**config.mk**
```make
export PLATFORM = asap7
export DESIGN_NAME = serial_stim_driver
export DESIGN_NICKNAME = d
export VERILOG_FILES = /design/src/rtl/serial_stim_pkg.sv /design/src/rtl/serial_stim_driver_sat_counter.sv /design/src/rtl/serial_stim_driver.sv
export SDC_FILE = /design/constraint.sdc
export NUM_CORES = 1
export LEC_CHECK = 0
export BUFFER_PORTS_ARGS = -buffer_cell BUFx2_ASAP7_75t_R
export CAP_MARGIN = 20
export CORE_ASPECT_RATIO = 1.2
export CORE_MARGIN = 0.75
export CORE_UTILIZATION = 40
export CORNER = TC
export CTS_CLUSTER_DIAMETER = 8
export DETAILED_ROUTE_END_ITERATION = 7
export SKIP_LAST_GASP = 1
export SLEW_MARGIN = 20
export SYNTH_ARGS = -nofsm -noshare
export SYNTH_HDL_FRONTEND = slang
export SYNTH_HIERARCHICAL = 1
export SYNTH_MINIMUM_KEEP_SIZE = 0
export SYNTH_SLANG_ARGS = --single-unit
```
**constraint.sdc**
```tcl
# times in ps, capacitances in fF
create_clock -name CLK -period 400 [get_ports CLK]
set_clock_uncertainty 20 [all_clocks]
set_input_delay 80 -clock CLK [delete_from_list [all_inputs] [get_ports CLK]]
set_output_delay 80 -clock CLK [all_outputs]
set_load 0.5 [all_outputs]
```
**src/rtl/serial_stim_pkg.sv**
```systemverilog
// Shared types and sizing helpers for the serial stimulus driver.
package serial_stim_pkg;

    typedef enum logic [1:0] {
        IDLE  = 2'd0,
        SHIFT = 2'd1,
        DRAIN = 2'd2,
        GAP   = 2'd3
    } state_t;

    // Largest frame and idle gap the internal counters are sized for.
    localparam int unsigned MAX_WIDTH = 32;
    localparam int unsigned MAX_GAP   = 65535;

    // Bits needed to hold the values 0..n.
    function automatic int unsigned cnt_w(input int unsigned n);
        return $clog2(n + 1);
    endfunction

    // Bit counter spans 0..MAX_WIDTH-1, gap counter spans 0..MAX_GAP-1.
    localparam int unsigned BIT_CNT_W = cnt_w(MAX_WIDTH - 1);
    localparam int unsigned GAP_CNT_W = cnt_w(MAX_GAP - 1);

endpackage

```
**src/rtl/serial_stim_driver_sat_counter.sv**
```systemverilog
// Saturating up-counter with synchronous clear; holds at all-ones.
module sat_counter #(
    parameter int unsigned W = 4
) (
    input  logic         clk,
    input  logic         rst_n,
    input  logic         clr,
    input  logic         inc,
    output logic [W-1:0] q
);

    logic [W-1:0] r_q;

    // Clear has priority over increment; increment stops at all-ones.
    always_ff @(posedge clk or negedge rst_n) begin
        if (!rst_n) begin
            r_q <= '0;
        end else if (clr) begin
            r_q <= '0;
        end else if (inc && (r_q != '1)) begin
            r_q <= r_q + 1'b1;
        end
    end

    assign q = r_q;

endmodule

```
**src/rtl/serial_stim_driver.sv**
```systemverilog
// Serialises a handshaked parallel word onto x, counts the downstream
// recogniser's F responses over the frame and reports them with a done pulse.
module serial_stim_driver
    import serial_stim_pkg::*;
#(
    parameter  int unsigned WIDTH      = 8,
    parameter  bit          MSB_FIRST  = 1'b1,
    parameter  int unsigned GAP_CYCLES = 2,
    parameter  bit          IDLE_LEVEL = 1'b0,
    localparam int unsigned CW         = cnt_w(WIDTH)
) (
    input  logic             CLK,
    input  logic             RESET,
    input  logic             in_valid,
    output logic             in_ready,
    input  logic [WIDTH-1:0] in_data,
    output logic             x,
    output logic             x_valid,
    input  logic             f_in,
    output logic [CW-1:0]    hit_count,
    output logic             done,
    output logic             busy
);

    localparam logic [BIT_CNT_W-1:0] BIT_LAST = BIT_CNT_W'(WIDTH - 1);
    localparam logic [GAP_CNT_W-1:0] GAP_LAST =
        GAP_CNT_W'((GAP_CYCLES == 0) ? 0 : GAP_CYCLES - 1);

    state_t                 r_state;
    state_t                 w_state_nxt;
    logic [WIDTH-1:0]       r_shift;
    logic [WIDTH-1:0]       w_shifted;
    logic [BIT_CNT_W-1:0]   r_bit_cnt;
    logic [GAP_CNT_W-1:0]   r_gap_cnt;
    logic                   r_x;
    logic                   r_x_valid;
    logic                   r_xv_d;
    logic                   r_done;
    logic                   w_in_ready;
    logic                   w_busy;
    logic                   w_accept;
    logic                   w_last_bit;
    logic                   w_gap_done;
    logic                   w_hit;

    // Bit that goes out next from the current shift-register contents.
    function automatic logic head_bit(input logic [WIDTH-1:0] v);
        return MSB_FIRST ? v[WIDTH-1] : v[0];
    endfunction

    // Drops the bit just sent so the next one sits at the head.
    function automatic logic [WIDTH-1:0] advance(input logic [WIDTH-1:0] v);
        return MSB_FIRST ? (v << 1) : (v >> 1);
    endfunction

    assign w_shifted  = advance(r_shift);
    assign w_last_bit = (r_bit_cnt == BIT_LAST);
    assign w_gap_done = (r_gap_cnt == GAP_LAST);
    assign w_accept   = in_valid & w_in_ready;

    // State register.
    always_ff @(posedge CLK or negedge RESET) begin
        if (!RESET) begin
            r_state <= IDLE;
        end else begin
            r_state <= w_state_nxt;
        end
    end

    // Next-state: IDLE -> SHIFT -> DRAIN -> (GAP) -> IDLE.
    always_comb begin
        w_state_nxt = r_state;
        unique case (r_state)
            IDLE:    if (in_valid) w_state_nxt = SHIFT;
            SHIFT:   if (w_last_bit) w_state_nxt = DRAIN;
            DRAIN:   w_state_nxt = (GAP_CYCLES == 0) ? IDLE : GAP;
            GAP:     if (w_gap_done) w_state_nxt = IDLE;
            default: w_state_nxt = IDLE;
        endcase
    end

    // State-decoded handshake and status outputs.
    always_comb begin
        w_in_ready = (r_state == IDLE);
        w_busy     = (r_state != IDLE);
    end

    // Shift register, bit/gap counters and the registered serial outputs.
    // x is loaded one edge ahead so frame bit k is on the pin in cycle k.
    always_ff @(posedge CLK or negedge RESET) begin
        if (!RESET) begin
            r_shift   <= '0;
            r_bit_cnt <= '0;
            r_gap_cnt <= '0;
            r_x       <= IDLE_LEVEL;
            r_x_valid <= 1'b0;
            r_xv_d    <= 1'b0;
            r_done    <= 1'b0;
        end else begin
            r_xv_d <= r_x_valid;
            r_done <= (r_state == DRAIN);

            if (w_accept) begin
                r_shift   <= in_data;
                r_bit_cnt <= '0;
                r_x       <= head_bit(in_data);
                r_x_valid <= 1'b1;
            end else if (r_state == SHIFT) begin
                r_shift   <= w_shifted;
                r_bit_cnt <= r_bit_cnt + 1'b1;
                if (w_last_bit) begin
                    r_x       <= IDLE_LEVEL;
                    r_x_valid <= 1'b0;
                end else begin
                    r_x       <= head_bit(w_shifted);
                    r_x_valid <= 1'b1;
                end
            end else begin
                r_x       <= IDLE_LEVEL;
                r_x_valid <= 1'b0;
            end

            if (r_state == DRAIN) begin
                r_gap_cnt <= '0;
            end else if (r_state == GAP) begin
                r_gap_cnt <= r_gap_cnt + 1'b1;
            end
        end
    end

    // F lags its x bit by one cycle, so the sample window is x_valid delayed.
    assign w_hit = r_xv_d & f_in;

    sat_counter #(
        .W (CW)
    ) u_hit_cnt (
        .clk   (CLK),
        .rst_n (RESET),
        .clr   (w_accept),
        .inc   (w_hit),
        .q     (hit_count)
    );

    assign in_ready = w_in_ready;
    assign busy     = w_busy;
    assign x        = r_x;
    assign x_valid  = r_x_valid;
    assign done     = r_done;

endmodule
```
**asap7_excerpts/config.mk**
```make
# Excerpt of asap7/config.mk
# The design's config.mk overrides what is set with ?=.
export DONT_USE_CELLS          = *x1p*_ASAP7* *xp*_ASAP7*
export DONT_USE_CELLS          += SDF* ICG*
export IO_PLACER_H             ?= M4
export IO_PLACER_V             ?= M5
export MIN_ROUTING_LAYER       ?= M2
export MIN_CLK_ROUTING_LAYER   ?= M4
export MAX_ROUTING_LAYER       ?= M7
```
**asap7_excerpts/tech.lef**
```lef
# Excerpt of asap7/lef/asap7_tech_1x_201209.lef
LAYER M1
  TYPE ROUTING ;
  DIRECTION VERTICAL ;
  PITCH 0.036 ;
  WIDTH 0.018 ;
END M1
LAYER M2
  TYPE ROUTING ;
  DIRECTION HORIZONTAL ;
  WIDTH 0.018 ;
  PITCH 0.045 0.036 ;
END M2
LAYER M3
  TYPE ROUTING ;
  DIRECTION VERTICAL ;
  PITCH 0.036 ;
  WIDTH 0.018 ;
END M3
LAYER M4
  TYPE ROUTING ;
  DIRECTION HORIZONTAL ;
  PITCH 0.048 ;
  WIDTH 0.024 ;
END M4
LAYER M5
  TYPE ROUTING ;
  DIRECTION VERTICAL ;
  PITCH 0.048 ;
  WIDTH 0.024 ;
END M5
LAYER M6
  TYPE ROUTING ;
  DIRECTION HORIZONTAL ;
  PITCH 0.064 ;
  WIDTH 0.032 ;
END M6
LAYER M7
  TYPE ROUTING ;
  DIRECTION VERTICAL ;
  PITCH 0.064 ;
  WIDTH 0.032 ;
  TYPE ROUTING ;
  DIRECTION VERTICAL ;
END M7
# Excerpt of asap7/lef/asap7sc7p5t_28_R_1x_220121a.lef
SITE asap7sc7p5t
  CLASS CORE ;
  SIZE 0.054 BY 0.270 ;
END asap7sc7p5t
```
**asap7_excerpts/setRC.tcl**
```tcl
# Excerpt of asap7/setRC.tcl
# kohm/um and fF/um, for estimates until the routed wires are extracted.
set_layer_rc -layer M2 -resistance 4.62311E-02 -capacitance 1.84542E-01
set_layer_rc -layer M3 -resistance 3.63251E-02 -capacitance 1.53955E-01
set_layer_rc -layer M4 -resistance 2.03083E-02 -capacitance 1.89434E-01
set_layer_rc -layer M5 -resistance 1.93005E-02 -capacitance 1.71593E-01
set_layer_rc -layer M6 -resistance 1.18619E-02 -capacitance 1.76146E-01
set_layer_rc -layer M7 -resistance 1.25311E-02 -capacitance 1.47030E-01
set_wire_rc -signal -resistance 3.23151E-02 -capacitance 1.73323E-01
set_wire_rc -clock -resistance 5.13971E-02 -capacitance 1.44549E-01
```
**asap7_excerpts/cells.lib**
```liberty
/* Parts of the Liberty data used for synthesis and timing (excerpt, values as in the source). It
   holds, for a selection of cell families, the type with the most instances after synthesis of run
   1. It also covers part of the worst setup path after layout of run 1. Delay tables are given for
   some arcs of that path, cut to the rows and columns near its slews and loads. Units and nominal
   conditions, the same in each file, are given once. Other cells, attributes and tables are
   omitted. */
/* asap7/lib/NLDM/asap7sc7p5t_AO_RVT_TT_nldm_211120.lib.gz */
library (asap7sc7p5t_AO_RVT_TT_nldm_211120) {
  delay_model : table_lookup;
  capacitive_load_unit (1,ff);
  leakage_power_unit : "1pW";
  time_unit : "1ps";
  voltage_unit : "1V";
  input_threshold_pct_fall : 50;
  input_threshold_pct_rise : 50;
  nom_temperature : 25;
  nom_voltage : 0.7;
  output_threshold_pct_fall : 50;
  output_threshold_pct_rise : 50;
  slew_lower_threshold_pct_fall : 10;
  slew_lower_threshold_pct_rise : 10;
  slew_upper_threshold_pct_fall : 90;
  slew_upper_threshold_pct_rise : 90;
  operating_conditions (PVT_0P7V_25C) {
    process : 1;
    temperature : 25;
    voltage : 0.7;
  }
  cell (AO21x1_ASAP7_75t_R) {
    area : 0.08748;
    leakage_power () {
      value : 121.333;
    }
    pin (Y) {
      direction : output;
      function : "(A1 * A2) + (B)";
      max_capacitance : 46.08;
    }
    pin (A1) {
      direction : input;
      capacitance : 0.556025;
      rise_capacitance : 0.556025;
      fall_capacitance : 0.547479;
    }
    pin (A2) {
      direction : input;
      capacitance : 0.57002;
      rise_capacitance : 0.57002;
      fall_capacitance : 0.56961;
    }
    pin (B) {
      direction : input;
      capacitance : 0.570737;
      rise_capacitance : 0.56451;
      fall_capacitance : 0.570737;
    }
  }
}
/* asap7/lib/NLDM/asap7sc7p5t_INVBUF_RVT_TT_nldm_220122.lib.gz */
library (asap7sc7p5t_INVBUF_RVT_TT_nldm_211120) {
  lu_table_template (delay_template_7x7_x1) {
    variable_1 : input_net_transition;
    variable_2 : total_output_net_capacitance;
  }
  cell (BUFx2_ASAP7_75t_R) {
    area : 0.0729;
    pin (Y) {
      direction : output;
      function : "A";
      max_capacitance : 92.16;
      timing () {
        related_pin : "A";
        timing_sense : positive_unate;
        timing_type : combinational;
        cell_fall (delay_template_7x7_x1) {
          index_1 ("10, 20, 40");
          index_2 ("1.44, 2.88, 5.76");
          values ( \
            "20.1543, 23.2247, 28.4881", \
            "23.8343, 26.8191, 32.0155", \
            "30.2713, 33.4216, 38.7057" \
          );
        }
      }
    }
    pin (A) {
      direction : input;
      capacitance : 0.534279;
      rise_capacitance : 0.534279;
      fall_capacitance : 0.53423;
    }
  }
  cell (BUFx3_ASAP7_75t_R) {
    area : 0.08748;
    pin (Y) {
      direction : output;
      function : "A";
      max_capacitance : 92.16;
      timing () {
        related_pin : "A";
        timing_sense : positive_unate;
        timing_type : combinational;
        cell_fall (delay_template_7x7_x1) {
          index_1 ("20, 40");
          index_2 ("11.52, 23.04, 46.08");
          values ( \
            "34.4761, 47.1618, 72.2073", \
            "41.1153, 53.6814, 78.6843" \
          );
        }
      }
    }
    pin (A) {
      direction : input;
      capacitance : 0.62959;
      rise_capacitance : 0.62959;
      fall_capacitance : 0.629566;
    }
  }
  cell (INVx1_ASAP7_75t_R) {
    area : 0.04374;
    leakage_power () {
      value : 51.1588;
    }
    pin (Y) {
      direction : output;
      function : "!A";
      max_capacitance : 46.08;
      timing () {
        related_pin : "A";
        timing_sense : negative_unate;
        timing_type : combinational;
        cell_fall (delay_template_7x7_x1) {
          index_1 ("20, 40, 80");
          index_2 ("0.72, 1.44");
          values ( \
            "10.1061, 13.3743", \
            "13.269, 17.8226", \
            "17.3575, 23.7179" \
          );
        }
      }
    }
    pin (A) {
      direction : input;
      capacitance : 0.619928;
      rise_capacitance : 0.619928;
      fall_capacitance : 0.619647;
    }
  }
}
/* asap7/lib/NLDM/asap7sc7p5t_OA_RVT_TT_nldm_211120.lib.gz */
library (asap7sc7p5t_OA_RVT_TT_nldm_211120) {
  cell (OAI21x1_ASAP7_75t_R) {
    area : 0.11664;
    leakage_power () {
      value : 140.085;
    }
    pin (Y) {
      direction : output;
      function : "(!A1 * !A2) + (!B)";
      max_capacitance : 46.08;
    }
    pin (A1) {
      direction : input;
      capacitance : 1.1124;
      rise_capacitance : 1.1124;
      fall_capacitance : 1.09705;
    }
    pin (A2) {
      direction : input;
      capacitance : 0.952497;
      rise_capacitance : 0.952497;
      fall_capacitance : 0.952422;
    }
    pin (B) {
      direction : input;
      capacitance : 1.25069;
      rise_capacitance : 1.24855;
      fall_capacitance : 1.25069;
    }
  }
}
/* asap7/lib/NLDM/asap7sc7p5t_SEQ_RVT_TT_nldm_220123.lib */
library (asap7sc7p5t_SEQ_RVT_TT_nldm_220123) {
  lu_table_template (delay_template_7x7) {
    variable_1 : input_net_transition;
    variable_2 : total_output_net_capacitance;
  }
  cell (DFFASRHQNx1_ASAP7_75t_R) {
    area : 0.37908;
    leakage_power () {
      value : 288.555;
    }
    pin (QN) {
      direction : output;
      function : "IQN";
      max_capacitance : 46.08;
      timing () {
        related_pin : "CLK";
        timing_sense : non_unate;
        timing_type : rising_edge;
        cell_fall (delay_template_7x7) {
          index_1 ("10, 20, 40");
          index_2 ("1.44, 2.88, 5.76");
          values ( \
            "59.8579, 68.9454, 82.3745", \
            "63.2169, 72.3062, 85.7377", \
            "68.8819, 77.9739, 91.4094" \
          );
        }
      }
    }
    pin (CLK) {
      direction : input;
      capacitance : 0.462899;
      rise_capacitance : 0.462899;
      fall_capacitance : 0.461096;
    }
    pin (D) {
      direction : input;
      capacitance : 0.561679;
      rise_capacitance : 0.561679;
      fall_capacitance : 0.558755;
    }
    pin (RESETN) {
      direction : input;
      capacitance : 0.73979;
      rise_capacitance : 0.73979;
      fall_capacitance : 0.737324;
    }
    pin (SETN) {
      direction : input;
      capacitance : 1.07945;
      rise_capacitance : 1.07724;
      fall_capacitance : 1.07945;
    }
    ff (IQN,IQNN) {
      clear : "!SETN";
      clocked_on : "CLK";
      next_state : "!D";
      preset : "!RESETN";
    }
  }
}
/* asap7/lib/NLDM/asap7sc7p5t_SIMPLE_RVT_TT_nldm_211120.lib.gz */
library (asap7sc7p5t_SIMPLE_RVT_TT_nldm_211120) {
  lu_table_template (delay_template_7x7_x1) {
    variable_1 : input_net_transition;
    variable_2 : total_output_net_capacitance;
  }
  cell (AND3x1_ASAP7_75t_R) {
    area : 0.08748;
    leakage_power () {
      value : 100.76;
    }
    pin (Y) {
      direction : output;
      function : "(A * B * C)";
      max_capacitance : 46.08;
    }
    pin (A) {
      direction : input;
      capacitance : 0.589755;
      rise_capacitance : 0.589102;
      fall_capacitance : 0.589755;
    }
    pin (B) {
      direction : input;
      capacitance : 0.553015;
      rise_capacitance : 0.553015;
      fall_capacitance : 0.541101;
    }
    pin (C) {
      direction : input;
      capacitance : 0.55229;
      rise_capacitance : 0.55229;
      fall_capacitance : 0.539277;
    }
  }
  cell (NAND2x1_ASAP7_75t_R) {
    area : 0.08748;
    pin (Y) {
      direction : output;
      function : "(!A) + (!B)";
      max_capacitance : 46.08;
      timing () {
        related_pin : "B";
        timing_sense : negative_unate;
        timing_type : combinational;
        cell_rise (delay_template_7x7_x1) {
          index_1 ("20, 40, 80");
          index_2 ("0.72, 1.44");
          values ( \
            "13.3084, 16.7799", \
            "17.7759, 22.5123", \
            "24.1527, 30.6965" \
          );
        }
      }
    }
    pin (A) {
      direction : input;
      capacitance : 0.990183;
      rise_capacitance : 0.990183;
      fall_capacitance : 0.953971;
    }
    pin (B) {
      direction : input;
      capacitance : 0.990331;
      rise_capacitance : 0.988843;
      fall_capacitance : 0.990331;
    }
  }
}
```
Use of the excerpt's cells after synthesis of run 1
instances and area
  cell type         number  total area (µm²)
  DFFASRHQNx1       38      14.405
  INVx1             23      1.006
  AO21x1            15      1.312
  AND3x1            13      1.137
  OAI21x1           9       1.050
  NAND2x1           8       0.700
  BUFx2             5       0.364
  other types (22)  70      7.509
  total             181     27.483

Worst setup path after layout of run 1, arc by arc
With extracted wires. A load is pins plus wire; the timer also models wire resistance, so a delay can differ from the table's value at that load.

start of the path
  path type = register -> output
  clock arrival at the launching flip-flop = 53.1 ps

arc by arc
  cell type    pins       transitions   input wire delay (ps)  input slew (ps)  fanout  output load (fF)  arc delay (ps)  output arrival (ps)
  DFFASRHQNx1  CLK to QN  rise to fall  0.0                    35.6             3       2.16              72.1            125.2
  BUFx3        A to Y     fall to fall  0.1                    33.6             19      14.58             41.5            166.8
  NAND2x1      B to Y     fall to rise  1.8                    40.0             2       1.24              21.2            189.8
  INVx1        A to Y     rise to fall  0.0                    28.3             2       1.14              13.6            203.4
  BUFx2        A to Y     fall to fall  0.1                    14.7             1       0.67              20.2            223.7

at the end point
  data arrival time = 223.8 ps
  data required time = 300.0 ps
  slack = 76.2 ps

==> results.tsv, run 1 <==
stage	metric	value	unit
clocking	clock sinks	38	
worst_setup_path	Data required, critical path	300	ps
synth	Avg Inst Size Synth	0.152	um^2
route	First-pass DRT Iterations	2	
clocking	CTS tree	done	
synth	Post-Syn Area	27.5	um^2
timing	RSZ-0062 raised after global routing	no	
placed_design	pre-CTS WS	103	ps
timing	Fin. Hold Viols	0	
route	uppermost routed layer	M5	
clocking	CTS HTree Levels	2	
synth	Yosys top cell area share	52.4	%
global_routing	first-pass GRT wire length	767	um
route	Iter 0 DRT Violations	23	
worst_setup_path	Crit Path Max Fanout	19	
clocking	CTS buffer count	5	
finish	post-layout util	48.6	%
finish	area grow syn2layout	19.0	%
floorplanning	effective utilization at floorplan	40.8	%
finish	Layout Nets	250	
synth	Syn Inst Count	181	
synth	Netlist cell types	29	
placed_design	Buffers on Ports	20	
global_routing	GRT Overall Usage	6.46	%
timing	Period minus WS final	324	ps
worst_hold_path	worst hold path class	primary input to register	
route	Total Wirelength	472	um
route	wire length on M3	238	um
timing	final setup violation count	0	
placed_design	routability cong.	0.527	
timing	Setup TNS Final	0	ps
floorplanning	IO Pins	21	
route	Vias	1872	
finish	ant diodes	0	
floorplanning	row cnt	33	
worst_setup_path	Worst setup EP type	output pin	
route	Avg Vias per Cell	6.14	
synth	Yosys warning count	33	
clocking	CTS root buf	BUFx2	
worst_setup_path	WP data arrival	224	ps
finish	design area	32.7	um^2
global_routing	grt ovf	0	
timing	Slew Viols, Final	0	
clocking	CTS Buffer Depth	2	
synth	Synth area leader	DFFASRHQNx1	
route	wl on M2	188	um
floorplanning	Core ar.	67.4	um^2
worst_setup_path	critical path launch point type	register	
floorplanning	Die W	9.07	um
synth	FF+latch count, synth	38	
pwr	power per cell area	12200	mW/mm^2
clocking	postcts setup bufs	0	
clocking	Resized cells post-CTS	0	
route	M4 WL post-DR	32	um
route	Avg WL per Cell	1.55	um
synth	synth top area cells	DFFASRHQNx1, AO21x1, AND3x1, AO32x1, OAI21x1	
pwr	Leak Pwr	0.0206	uW
placed_design	dpl cell area	31.9	um^2
floorplanning	die area	95.9	um^2
global_routing	largest net degree at the start of global routing	39	
floorplanning	Die H	10.6	um
flow_run	Max-Cap Viols	0	
run_status	outcome	complete, no violations	
clocking	hold_buf cts	0	
timing	PnR worst setup slack	76.2	ps
timing	fmax	3090	MHz
timing	Slew HR	46.6	%
timing	measured slew at the worst slew-check pin	171	ps
global_routing	vias in the first global route	1687	
finish	share of cells above drive strength 1	20.1	%
placed_design	dpl hpwl	322	um
timing	fin crit share	80.9	%
timing	smallest hold slack	19.5	ps
synth	post-synthesis sequential area ratio	52.4	%
clocking	clock-pin slew on the worst setup and hold paths	36	ps
clocking	clock latency on the worst-skew pair	54	ps
worst_setup_path	WS Path Type	register to output pin	
route	antenna-violating nets left	0	
route	drc violations	0	
pwr	Peak VDD IR	3060	uV
-- cell families (layout without fill, tap and decap cells) --
kind of cell / after synthesis / in the layout / share of synthesized area [%]
AO/OA/AOI/OAI: 46 / 46 / 18.6
XOR/XNOR: 4 / 4 / 2.33
buffers and inverters: 34 / 56 / 7.00
flip-flops: 38 / 38 / 52.4
other: 2 / 38 / 0.318
AND/OR/NAND/NOR: 57 / 57 / 19.3
-- flip-flops by register name, indices dropped and copies added (netlist names) --
| signal | flops |
|---|---|
| u_hit_cnt/q | 4 |
| done | 1 |
| r_state | 2 |
| r_gap_cnt | 16 |
| r_shift | 7 |
| x | 1 |
| r_bit_cnt | 5 |
| r_xv_d | 1 |
| x_valid | 1 |
-- cell type report --
type                       count  area (um^2)
tie                           38         1.66
clock buffer                   7        0.773
timing repair buffer          21         1.55
multi-input combinational    107         11.1
inverter                      27         1.27
fill                         371         34.6
sequential                    38         14.4
clock inverter                 1       0.0729
tap                           66         1.92
-- synthesized netlist by cell type --
| library cell | n |
|---|---|
| XNOR2x2 | 2 |
| INVx1 | 23 |
| OAI22x1 | 1 |
| OR4x1 | 6 |
| NAND2x1 | 8 |
| OAI21x1 | 9 |
| AND2x2 | 4 |
| AO21x1 | 15 |
| AO32x1 | 9 |
| AND4x1 | 3 |
| BUFx2 | 5 |
| INVx2 | 3 |
| TIEHIx1 | 2 |
| AND5x1 | 3 |
| XOR2x2 | 2 |
| OR5x1 | 3 |
| AOI211x1 | 3 |
| BUFx6f | 2 |
| OA211x2 | 2 |
| OR2x2 | 2 |
| INVx4 | 1 |
| AND3x2 | 1 |
| OA21x2 | 2 |
| AOI21x1 | 4 |
| OR3x1 | 9 |
| NOR2x1 | 5 |
| AND3x1 | 13 |
| AO22x1 | 1 |
| DFFASRHQNx1 | 38 |
-- cells in the final DEF, fill, tap and decap left out, types with 2 or more instances in the layout --
| cell | instances |
|---|---|
| DFFASRHQNx1 | 38 |
| TIEHIx1 | 38 |
| BUFx2 | 25 |
| INVx1 | 23 |
| AO21x1 | 15 |
| AND3x1 | 13 |
| AO32x1 | 9 |
| OAI21x1 | 9 |
| OR3x1 | 9 |
| NAND2x1 | 8 |
| OR4x1 | 6 |
| NOR2x1 | 5 |
| AND2x2 | 4 |
| AOI21x1 | 4 |
| AND4x1 | 3 |
| AND5x1 | 3 |
| OR5x1 | 3 |
| INVx2 | 3 |
| AOI211x1 | 3 |
| OA21x2 | 2 |
| OR2x2 | 2 |
| OA211x2 | 2 |
| XOR2x2 | 2 |
| XNOR2x2 | 2 |
| BUFx10 | 2 |
-- path summary, 6_finish.rpt --
check,from,to,slack [ps],cells after the start
max,r_state[1],in_ready,76,4
min,in_data[7],x,20,2
max reg2reg,r_gap_cnt[1],r_gap_cnt[9],95,4
min reg2reg,x_valid,r_xv_d,28,1
max in group asynchronous,RESET,r_shift[3],291,1
min in group asynchronous,RESET,done,29,1
-- power breakdown --
part | internal [uW] | leakage [uW] | switching (uW)
clock | 34.6 | 0.00103 | 38.0
combinational | 75.2 | 0.0134 | 76.6
sequential | 140 | 0.00614 | 33.7
-- stage by stage --
stage / std cells / total power, uW
CTS: 305 / 400
detailed placement: 297 / 328
finish: 305 / 398
global placement: 297 / 329
floorplan: 217 / 304
global route: 305 / 415
-- routing by layer --
layer	global-route usage (%)	vias up
M4	2.05	15
M3	12.9	82
M5	2.24	0
M7	0	-
M6	0	0
M2	14.4	1063
M1	-	712
-- critical path, stage by stage, from the launching register on --
cell and delay, ps:
DFFASRHQNx1 72, BUFx3 42, NAND2x1 21, INVx1 14
BUFx2 20
No activity file was read; power rests on OpenSTA's default activity.
==> run 2, diff against run 1 <==
--- a/config.mk
+++ b/config.mk
@@ -5,6 +5,7 @@
 export SDC_FILE = /design/constraint.sdc
 export NUM_CORES = 1
 export LEC_CHECK = 0
+export ABC_AREA = 1
 export BUFFER_PORTS_ARGS = -buffer_cell BUFx2_ASAP7_75t_R
 export CAP_MARGIN = 20
 export CORE_ASPECT_RATIO = 1.2
==> constraint.sdc (replaced) <==
# times in ps, capacitances in fF
create_clock -name CLK -period 270 [get_ports CLK]
set_clock_uncertainty 20 [all_clocks]
set_input_delay 54 -clock CLK [delete_from_list [all_inputs] [get_ports CLK]]
set_output_delay 54 -clock CLK [all_outputs]
set_load 0.5 [all_outputs]
==> run 2 against run 1 <==
Against the previous run:
- global-route usage is 0.059 points higher
- clock-buffer cell count is 1 lower
- worst hold slack worse by 14 ps
- total power is 71% higher
- critical path depth stayed put
- critical path type unchanged
- largest cell class is now multi-input gates
==> results.tsv, run 2 <==
stage	metric	value	unit	change
clocking	clock-pin slew on the worst setup and hold paths	39	ps	was 36 ps
worst_hold_path	worst hold path class	primary input to async pin		was primary input to register
route	Avg WL per Cell	1.47	um	was 1.55 um
synth	synth top area cells	DFFASRHQNx1, NOR2x1, NOR2x2, NAND2x1, INVx1		was DFFASRHQNx1, AO21x1, AND3x1, AO32x1, OAI21x1
global_routing	grt ovf	0		unchanged
timing	measured slew at the worst slew-check pin	176	ps	was 171 ps
worst_setup_path	Crit Path Max Fanout	4		was 19
finish	number of flip-flops in the largest register	16		unchanged
placed_design	DP Cell Count	365		was 297
pwr	Peak VDD IR	4530	uV	was 3060 uV
pwr	Leak Pwr	0.0260	uW	was 0.0206 uW
timing	fmax	3790	MHz	
timing	fin crit share	97.7	%	
worst_setup_path	crit-path cells	BUFx3 > AND2x4 > INVx2 > BUFx3		was BUFx3 > NAND2x1 > INVx1 > BUFx2
finish	design area	40.2	um^2	was 32.7 um^2
worst_setup_path	WP data arrival	190	ps	was 224 ps
global_routing	first-pass GRT wire length	962	um	was 767 um
route	Iter 0 DRT Violations	21		was 23
clocking	CTS buffer count	5		unchanged
worst_setup_path	slowest stage cell, crit path	DFFASRHQNx1		unchanged
synth	Yosys top cell area share	43.0	%	was 52.4%
clocking	CTS Buffer Depth	2		unchanged
worst_setup_path	Worst setup EP type	output pin		unchanged
floorplanning	row cnt	36		was 33
synth	post-synthesis sequential area ratio	43.0	%	was 52.4%
floorplanning	IO Pins	21		unchanged
finish	final-layout fill cell count	446		was 371
timing	Slew Viols, Final	0		unchanged
synth	top_reg_cell synth	DFFASRHQNx1		unchanged
finish	Layout Nets	325		was 250
synth	asr flop ratio synth	100	%	unchanged
timing	PnR worst setup slack	6.27	ps	was 76.2 ps
floorplanning	die area	114	um^2	was 95.9 um^2
timing	final setup violation count	0		unchanged
floorplanning	Core ar.	80.8	um^2	was 67.4 um^2
worst_setup_path	WS Path Type	register to output pin		unchanged
timing	RSZ-0062 raised after global routing	yes		was no
flow_run	Max-Cap Viols	0		unchanged
floorplanning	effective utilization at floorplan	41.5	%	was 40.8%
finish	share of cells above drive strength 1	30.3	%	was 20.1%
pwr	power per cell area	16900	mW/mm^2	was 12200 mW/mm^2
finish	area grow syn2layout	20.0	%	was 19.0%
timing	Fin. Hold Viols	0		unchanged
clocking	clock sinks	38		unchanged
placed_design	pre-CTS WS	23.6	ps	was 103 ps
finish	Top reg by flops	r_gap_cnt		unchanged
worst_setup_path	Data required, critical path	196	ps	was 300 ps
clocking	CTS tree	done		unchanged
timing	Slew HR	44.9	%	was 46.6%
synth	Yosys warning count	33		unchanged
pwr	total power	681	uW	was 398 uW
clocking	CTS root buf	BUFx2		unchanged
run_status	outcome	complete, no violations		unchanged
route	First-pass DRT Iterations	4		was 2
synth	FF+latch count, synth	38		unchanged
synth	Syn Inst Count	236		was 181
timing	Setup TNS Final	0	ps	unchanged
placed_design	dpl hpwl	426	um	was 322 um
route	Avg Vias per Cell	5.68		was 6.14
finish	largest registers	r_gap_cnt: 16 flops, r_shift: 7 flops, r_bit_cnt: 5 flops		unchanged
synth	Netlist cell types	33		was 29
synth	Post-synth top cells	DFFASRHQNx1, INVx1, NOR2x1		was DFFASRHQNx1, INVx1, AO21x1
clocking	clock latency on the worst-skew pair	55	ps	was 54 ps
synth	most frequent cell after synthesis	DFFASRHQNx1		unchanged
synth	Post-Syn Area	33.5	um^2	was 27.5 um^2
floorplanning	Die W	9.86	um	was 9.07 um
worst_setup_path	critical path launch point type	register		unchanged
route	drc violations	0		unchanged
clocking	CTS HTree Levels	2		unchanged
synth	Avg Inst Size Synth	0.142	um^2	was 0.152 um^2
synth	Synth area leader	DFFASRHQNx1		unchanged
route	Vias	2194		was 1872
worst_setup_path	worst stage delay on the critical path	68	ps	was 72 ps
route	Total Wirelength	569	um	was 472 um
global_routing	vias in the first global route	2087		was 1687
worst_setup_path	CP dominant cell by count	BUFx3		
placed_design	dpl cell area	38.5	um^2	was 31.9 um^2
global_routing	largest net degree at the start of global routing	39		unchanged
placed_design	routability cong.	0.554		was 0.527
placed_design	Buffers on Ports	20		unchanged
floorplanning	Die H	11.5	um	was 10.6 um
finish	Post-Layout Cell Count	386		was 305
finish	ant diodes	0		unchanged
route	antenna-violating nets left	0		unchanged
timing	Period minus WS final	264	ps	
finish	commonest non-fill, non-tap cells in the layout	DFFASRHQNx1, TIEHIx1, INVx1, BUFx2, NOR2x1		was DFFASRHQNx1, TIEHIx1, BUFx2, INVx1, AO21x1
global_routing	GRT Overall Usage	6.52	%	was 6.46%
-- run 2: cell types whose count changed after synthesis, sizes merged, moves of 4 or more --
cell,previous run,this run
NAND3,0,5
OR3,9,2
NOR2,5,41
INV,27,43
NAND2,8,24
AO221,0,6
AO32,9,2
OR4,6,1
AND2,4,8
-- run 2: cells by family (layout without fill, tap and decap cells) --
logic type | count (synthesis) | after routing | synth area share [%]
xor+xnor | 4 | 4 | 1.91
other cells | 2 | 38 | 0.261
buf+inv | 50 | 92 | 8.87
flops | 38 | 38 | 43.0
compound gates | 41 | 41 | 14.0
simple gates | 101 | 101 | 32.0
-- run 2: path summary, 6_finish.rpt --
| check | from | to | slack, ps | depth (start not counted) |
|---|---|---|---|---|
| worst max register to register | r_state[1] | r_gap_cnt[11] | 7 | 7 |
| worst min-delay path | RESET | r_shift[4] | 5 | 1 |
| worst max-delay path | r_state[1] | busy | 6 | 4 |
| min in group CLK | in_data[7] | x | 13 | 3 |
| max in group asynchronous | RESET | r_bit_cnt[4] | 184 | 1 |
| worst min register to register | x_valid | r_xv_d | 29 | 1 |
-- run 2: through the flow --
stage	hold slack [ps]	utilization [%]
4_1_cts	7.33	49.6
2_1_floorplan	12.8	-
5_1_grt	8.97	49.8
3_3_place_gp	29.6	47.6
6_report	5.43	49.8
3_5_place_dp	31.2	47.6
-- run 2: what timing repair did --
item	CTS	global route
setup buffers	3	1
hold buffers	9	0
gates resized for setup	0	3
hold endpoints to repair	8	0
endpoints found under the setup margin	2	2
pin swaps	0	0
-- run 2: worst max-delay path, delay by kind of cell, from the launching register on --
family	cells	cell delay, ps
flops	1	68
simple gates	1	20
buf+inv	3	46
-- run 2: power by group --
part / leakage [uW] / switching (uW) / internal, uW
clock: 0.000733 / 57.4 / 34.3
combinational: 0.0194 / 200 / 161
sequential: 0.00586 / 35.5 / 193
total: 0.0260 / 293 / 388
-- run 2: cell type report --
type	instances	area, um^2	area share (%)
clock buffers	6	0.539	1.34
clock inverters	2	0.146	0.362
inverters	43	2.07	5.15
multi-input cells	146	16.1	39.9
flip-flops and latches	38	14.4	35.8
well taps	72	2.10	5.22
tie cells	38	1.66	4.13
repair buffers	41	3.24	8.05
-- run 2: per-layer routing --
| metal | track usage, % | up-vias | wire length [um] |
|---|---|---|---|
| M7 | 0 | - | 0 |
| M6 | 0 | 0 | 0 |
| M5 | 1.46 | 0 | 8 |
| M4 | 1.89 | 8 | 37 |
| M3 | 14.7 | 82 | 308 |
| M2 | 13.4 | 1245 | 215 |
| M1 | - | 859 | - |
==> run 3, diff against run 2 <==
==> constraint.sdc (replaced) <==
# times in ps, capacitances in fF
create_clock -name CLK -period 270 [get_ports CLK]
set_clock_uncertainty 20 [all_clocks]
set_input_delay 27 -clock CLK [delete_from_list [all_inputs] [get_ports CLK]]
set_output_delay 27 -clock CLK [all_outputs]
set_load 0.5 [all_outputs]
==> run 3 against run 2 <==
Against the previous run:
- sequential share of layout area decreased by 0.49 points
- die area did not move
- via count shrank 0.82%
- critical path depth up 2
- non-clock buffer count is 8 higher
- fmax grew 2.5%
- sequential power rose by 2%
- worst setup slack better by 6.5 ps
- critical path type is now register to register
- highest routed layer unchanged
==> results.tsv, run 3 (synthesis gave the netlist of run 2 again) <==
stage	metric	value	unit	change
worst_setup_path	WP data arrival	274	ps	was 190 ps
floorplanning	die area	114	um^2	unchanged
finish	number of flip-flops in the largest register	16		unchanged
timing	Slew Viols, Final	0		unchanged
timing	Setup TNS Final	0	ps	unchanged
pwr	Peak VDD IR	4500	uV	was 4530 uV
global_routing	largest net degree at the start of global routing	22		was 39
clocking	CTS Buffer Depth	2		unchanged
finish	Post-Layout Cell Count	393		was 386
route	Vias	2176		was 2194
placed_design	Buffers on Ports	20		unchanged
timing	Fin. Hold Viols	0		unchanged
floorplanning	Die H	11.5	um	unchanged
worst_setup_path	worst r2r src	r_gap_cnt[0]		was r_state[1]
global_routing	grt ovf	0		unchanged
worst_setup_path	CP Launch Point	r_gap_cnt[0]		was r_state[1]
worst_setup_path	CP dominant cell by count	NOR2x2		was BUFx3
worst_setup_path	worst stage delay on the critical path	84	ps	was 68 ps
placed_design	routability cong.	0.517		was 0.554
placed_design	DP Cell Count	364		was 365
global_routing	first-pass GRT wire length	972	um	was 962 um
floorplanning	IO Pins	21		unchanged
route	First-pass DRT Iterations	2		was 4
worst_hold_path	worst hold path class	primary input to register		was primary input to async pin
finish	Top reg by flops	r_gap_cnt		unchanged
timing	Slew HR	68.4	%	was 44.9%
worst_setup_path	WS Path Type	register to register		was register to output pin
timing	Period minus WS final	257	ps	was 264 ps
floorplanning	effective utilization at floorplan	41.5	%	unchanged
worst_setup_path	slowest stage cell, crit path	DFFASRHQNx1		unchanged
run_status	outcome	complete, no violations		unchanged
finish	largest registers	r_gap_cnt: 16 flops, r_shift: 7 flops, r_bit_cnt: 5 flops		unchanged
route	Avg WL per Cell	1.46	um	was 1.47 um
finish	commonest non-fill, non-tap cell in the layout	BUFx2		
worst_setup_path	Worst setup EP type	register		was output pin
worst_setup_path	critical path launch point type	register		unchanged
route	Total Wirelength	574	um	was 569 um
worst_setup_path	crit-path cells	NOR2x2 > NAND2x2 > NOR2x2 > AND3x2 > NOR2x2 > NOR2x2		was BUFx3 > AND2x4 > INVx2 > BUFx3
worst_setup_path	R2R depth	6		was 7
worst_setup_path	Data required, critical path	286	ps	was 196 ps
floorplanning	Die W	9.86	um	unchanged
route	drc violations	0		unchanged
clocking	CTS HTree Levels	2		unchanged
timing	measured slew at the worst slew-check pin	101	ps	was 176 ps
clocking	CTS tree	done		unchanged
worst_setup_path	crit path to	r_gap_cnt[11]		was busy
route	antenna-violating nets left	0		unchanged
finish	ant diodes	0		unchanged
timing	RSZ-0062 raised after global routing	no		was yes
floorplanning	Core ar.	80.8	um^2	unchanged
timing	final setup violation count	0		unchanged
route	Iter 0 DRT Violations	42		was 21
floorplanning	row cnt	36		unchanged
pwr	Leak Pwr	0.0265	uW	was 0.0260 uW
clocking	Resized cells post-CTS	0		unchanged
global_routing	vias in the first global route	2063		was 2087
placed_design	dpl hpwl	416	um	was 426 um
worst_setup_path	FF-to-FF setup slack	13	ps	was 7 ps
clocking	postcts setup bufs	0		was 3
finish	share of cells above drive strength 1	31.2	%	was 30.3%
pwr	power per cell area	16600	mW/mm^2	was 16900 mW/mm^2
clocking	CTS buffer count	5		unchanged
finish	area grow syn2layout	21.7	%	was 20.0%
clocking	clock-pin slew on the worst setup and hold paths	36	ps	was 39 ps
timing	fmax	3890	MHz	was 3790 MHz
clocking	CTS root buf	BUFx2		unchanged
global_routing	GRT Overall Usage	6.55	%	was 6.52%
clocking	clock sinks	38		unchanged
timing	smallest hold slack	3.34	ps	was 5.43 ps
finish	Layout Nets	333		was 325
finish	commonest non-fill, non-tap cells in the layout	BUFx2, DFFASRHQNx1, TIEHIx1, INVx1, NOR2x1		was DFFASRHQNx1, TIEHIx1, INVx1, BUFx2, NOR2x1
worst_setup_path	reg2reg end	r_gap_cnt[11]		unchanged
clocking	clock latency on the worst-skew pair	53	ps	was 55 ps
route	Avg Vias per Cell	5.54		was 5.68
flow_run	Max-Cap Viols	0		unchanged
worst_setup_path	Crit Path Max Fanout	5		was 4
timing	fin crit share	95.3	%	was 97.7%
[run 3: changes by cell type in the layout (fill, tap and decap cells not counted)]
cell | previous run | this run
BUFx2 | 33 | 47
INVx3 | 2 | 0
INVx1 | 36 | 37
BUFx8 | 1 | 0
AO21x2 | 2 | 1
AO21x1 | 11 | 12
INVx2 | 6 | 5
BUFx3 | 12 | 6
BUFx10 | 0 | 2
[run 3: metrics by stage]
step           total power, uW  utilization (%)  setup WS [ps]  area [um^2]
2_1_floorplan              529                -           11.4         35.1
3_3_place_gp               571             47.5           21.5         38.4
5_1_grt                    710             50.5           2.15         40.8
4_1_cts                    683             50.5           11.7         40.8
3_5_place_dp               573             47.5           20.0         38.4
6_report                   678             50.5           12.8         40.8
[run 3: worst min path at each step]
| stage | start | endpoint | cells after the start | slack (ps) |
|---|---|---|---|---|
| after global placement | x_valid | r_xv_d | 1 | 29 |
| after detailed placement | x_valid | r_xv_d | 1 | 30 |
| final | in_data[7] | x | 4 | 3 |
| after CTS | f_in | u_hit_cnt/q[3] | 5 | 3 |
| after global routing | in_data[7] | x | 4 | 0.07 |
| after floorplan | RESET | done | 0 | -14 |
[run 3: critical path: cells and delay by family (launching register included)]
kind / cells / cell delay [ps]
flops: 1 / 84
simple gates: 6 / 134
[run 3: layout make-up]
class                   instances  area [um^2]
inverters                      43         2.06
repair buffers                 49         3.73
clock buffers                   7        0.773
flip-flops and latches         38         14.4
fillers                       442         40.1
multi-input cells             146         16.1
well taps                      72         2.10
tie cells                      38         1.66
[run 3: timing repair]
item / CTS / global route
hold buffers: 22 / 0
setup endpoints to repair: 0 / 0
endpoints found under the hold margin: 46 / 0
[run 3: power breakdown]
part / internal, uW / switching (uW)
combinational: 148 / 192
sequential: 193 / 40.1
clock: 49.9 / 55.1
[run 3: layer usage]
layer	vias up	share of wire [%]	wire length, um	global-route usage (%)
M4	9	5.7	33	1.67
M2	1219	39	226	14.4
M7	-	0	0	0
M3	74	54	308	14.3
M6	0	0	0	0
M1	874	-	-	-
M5	0	1.0	6	1.24
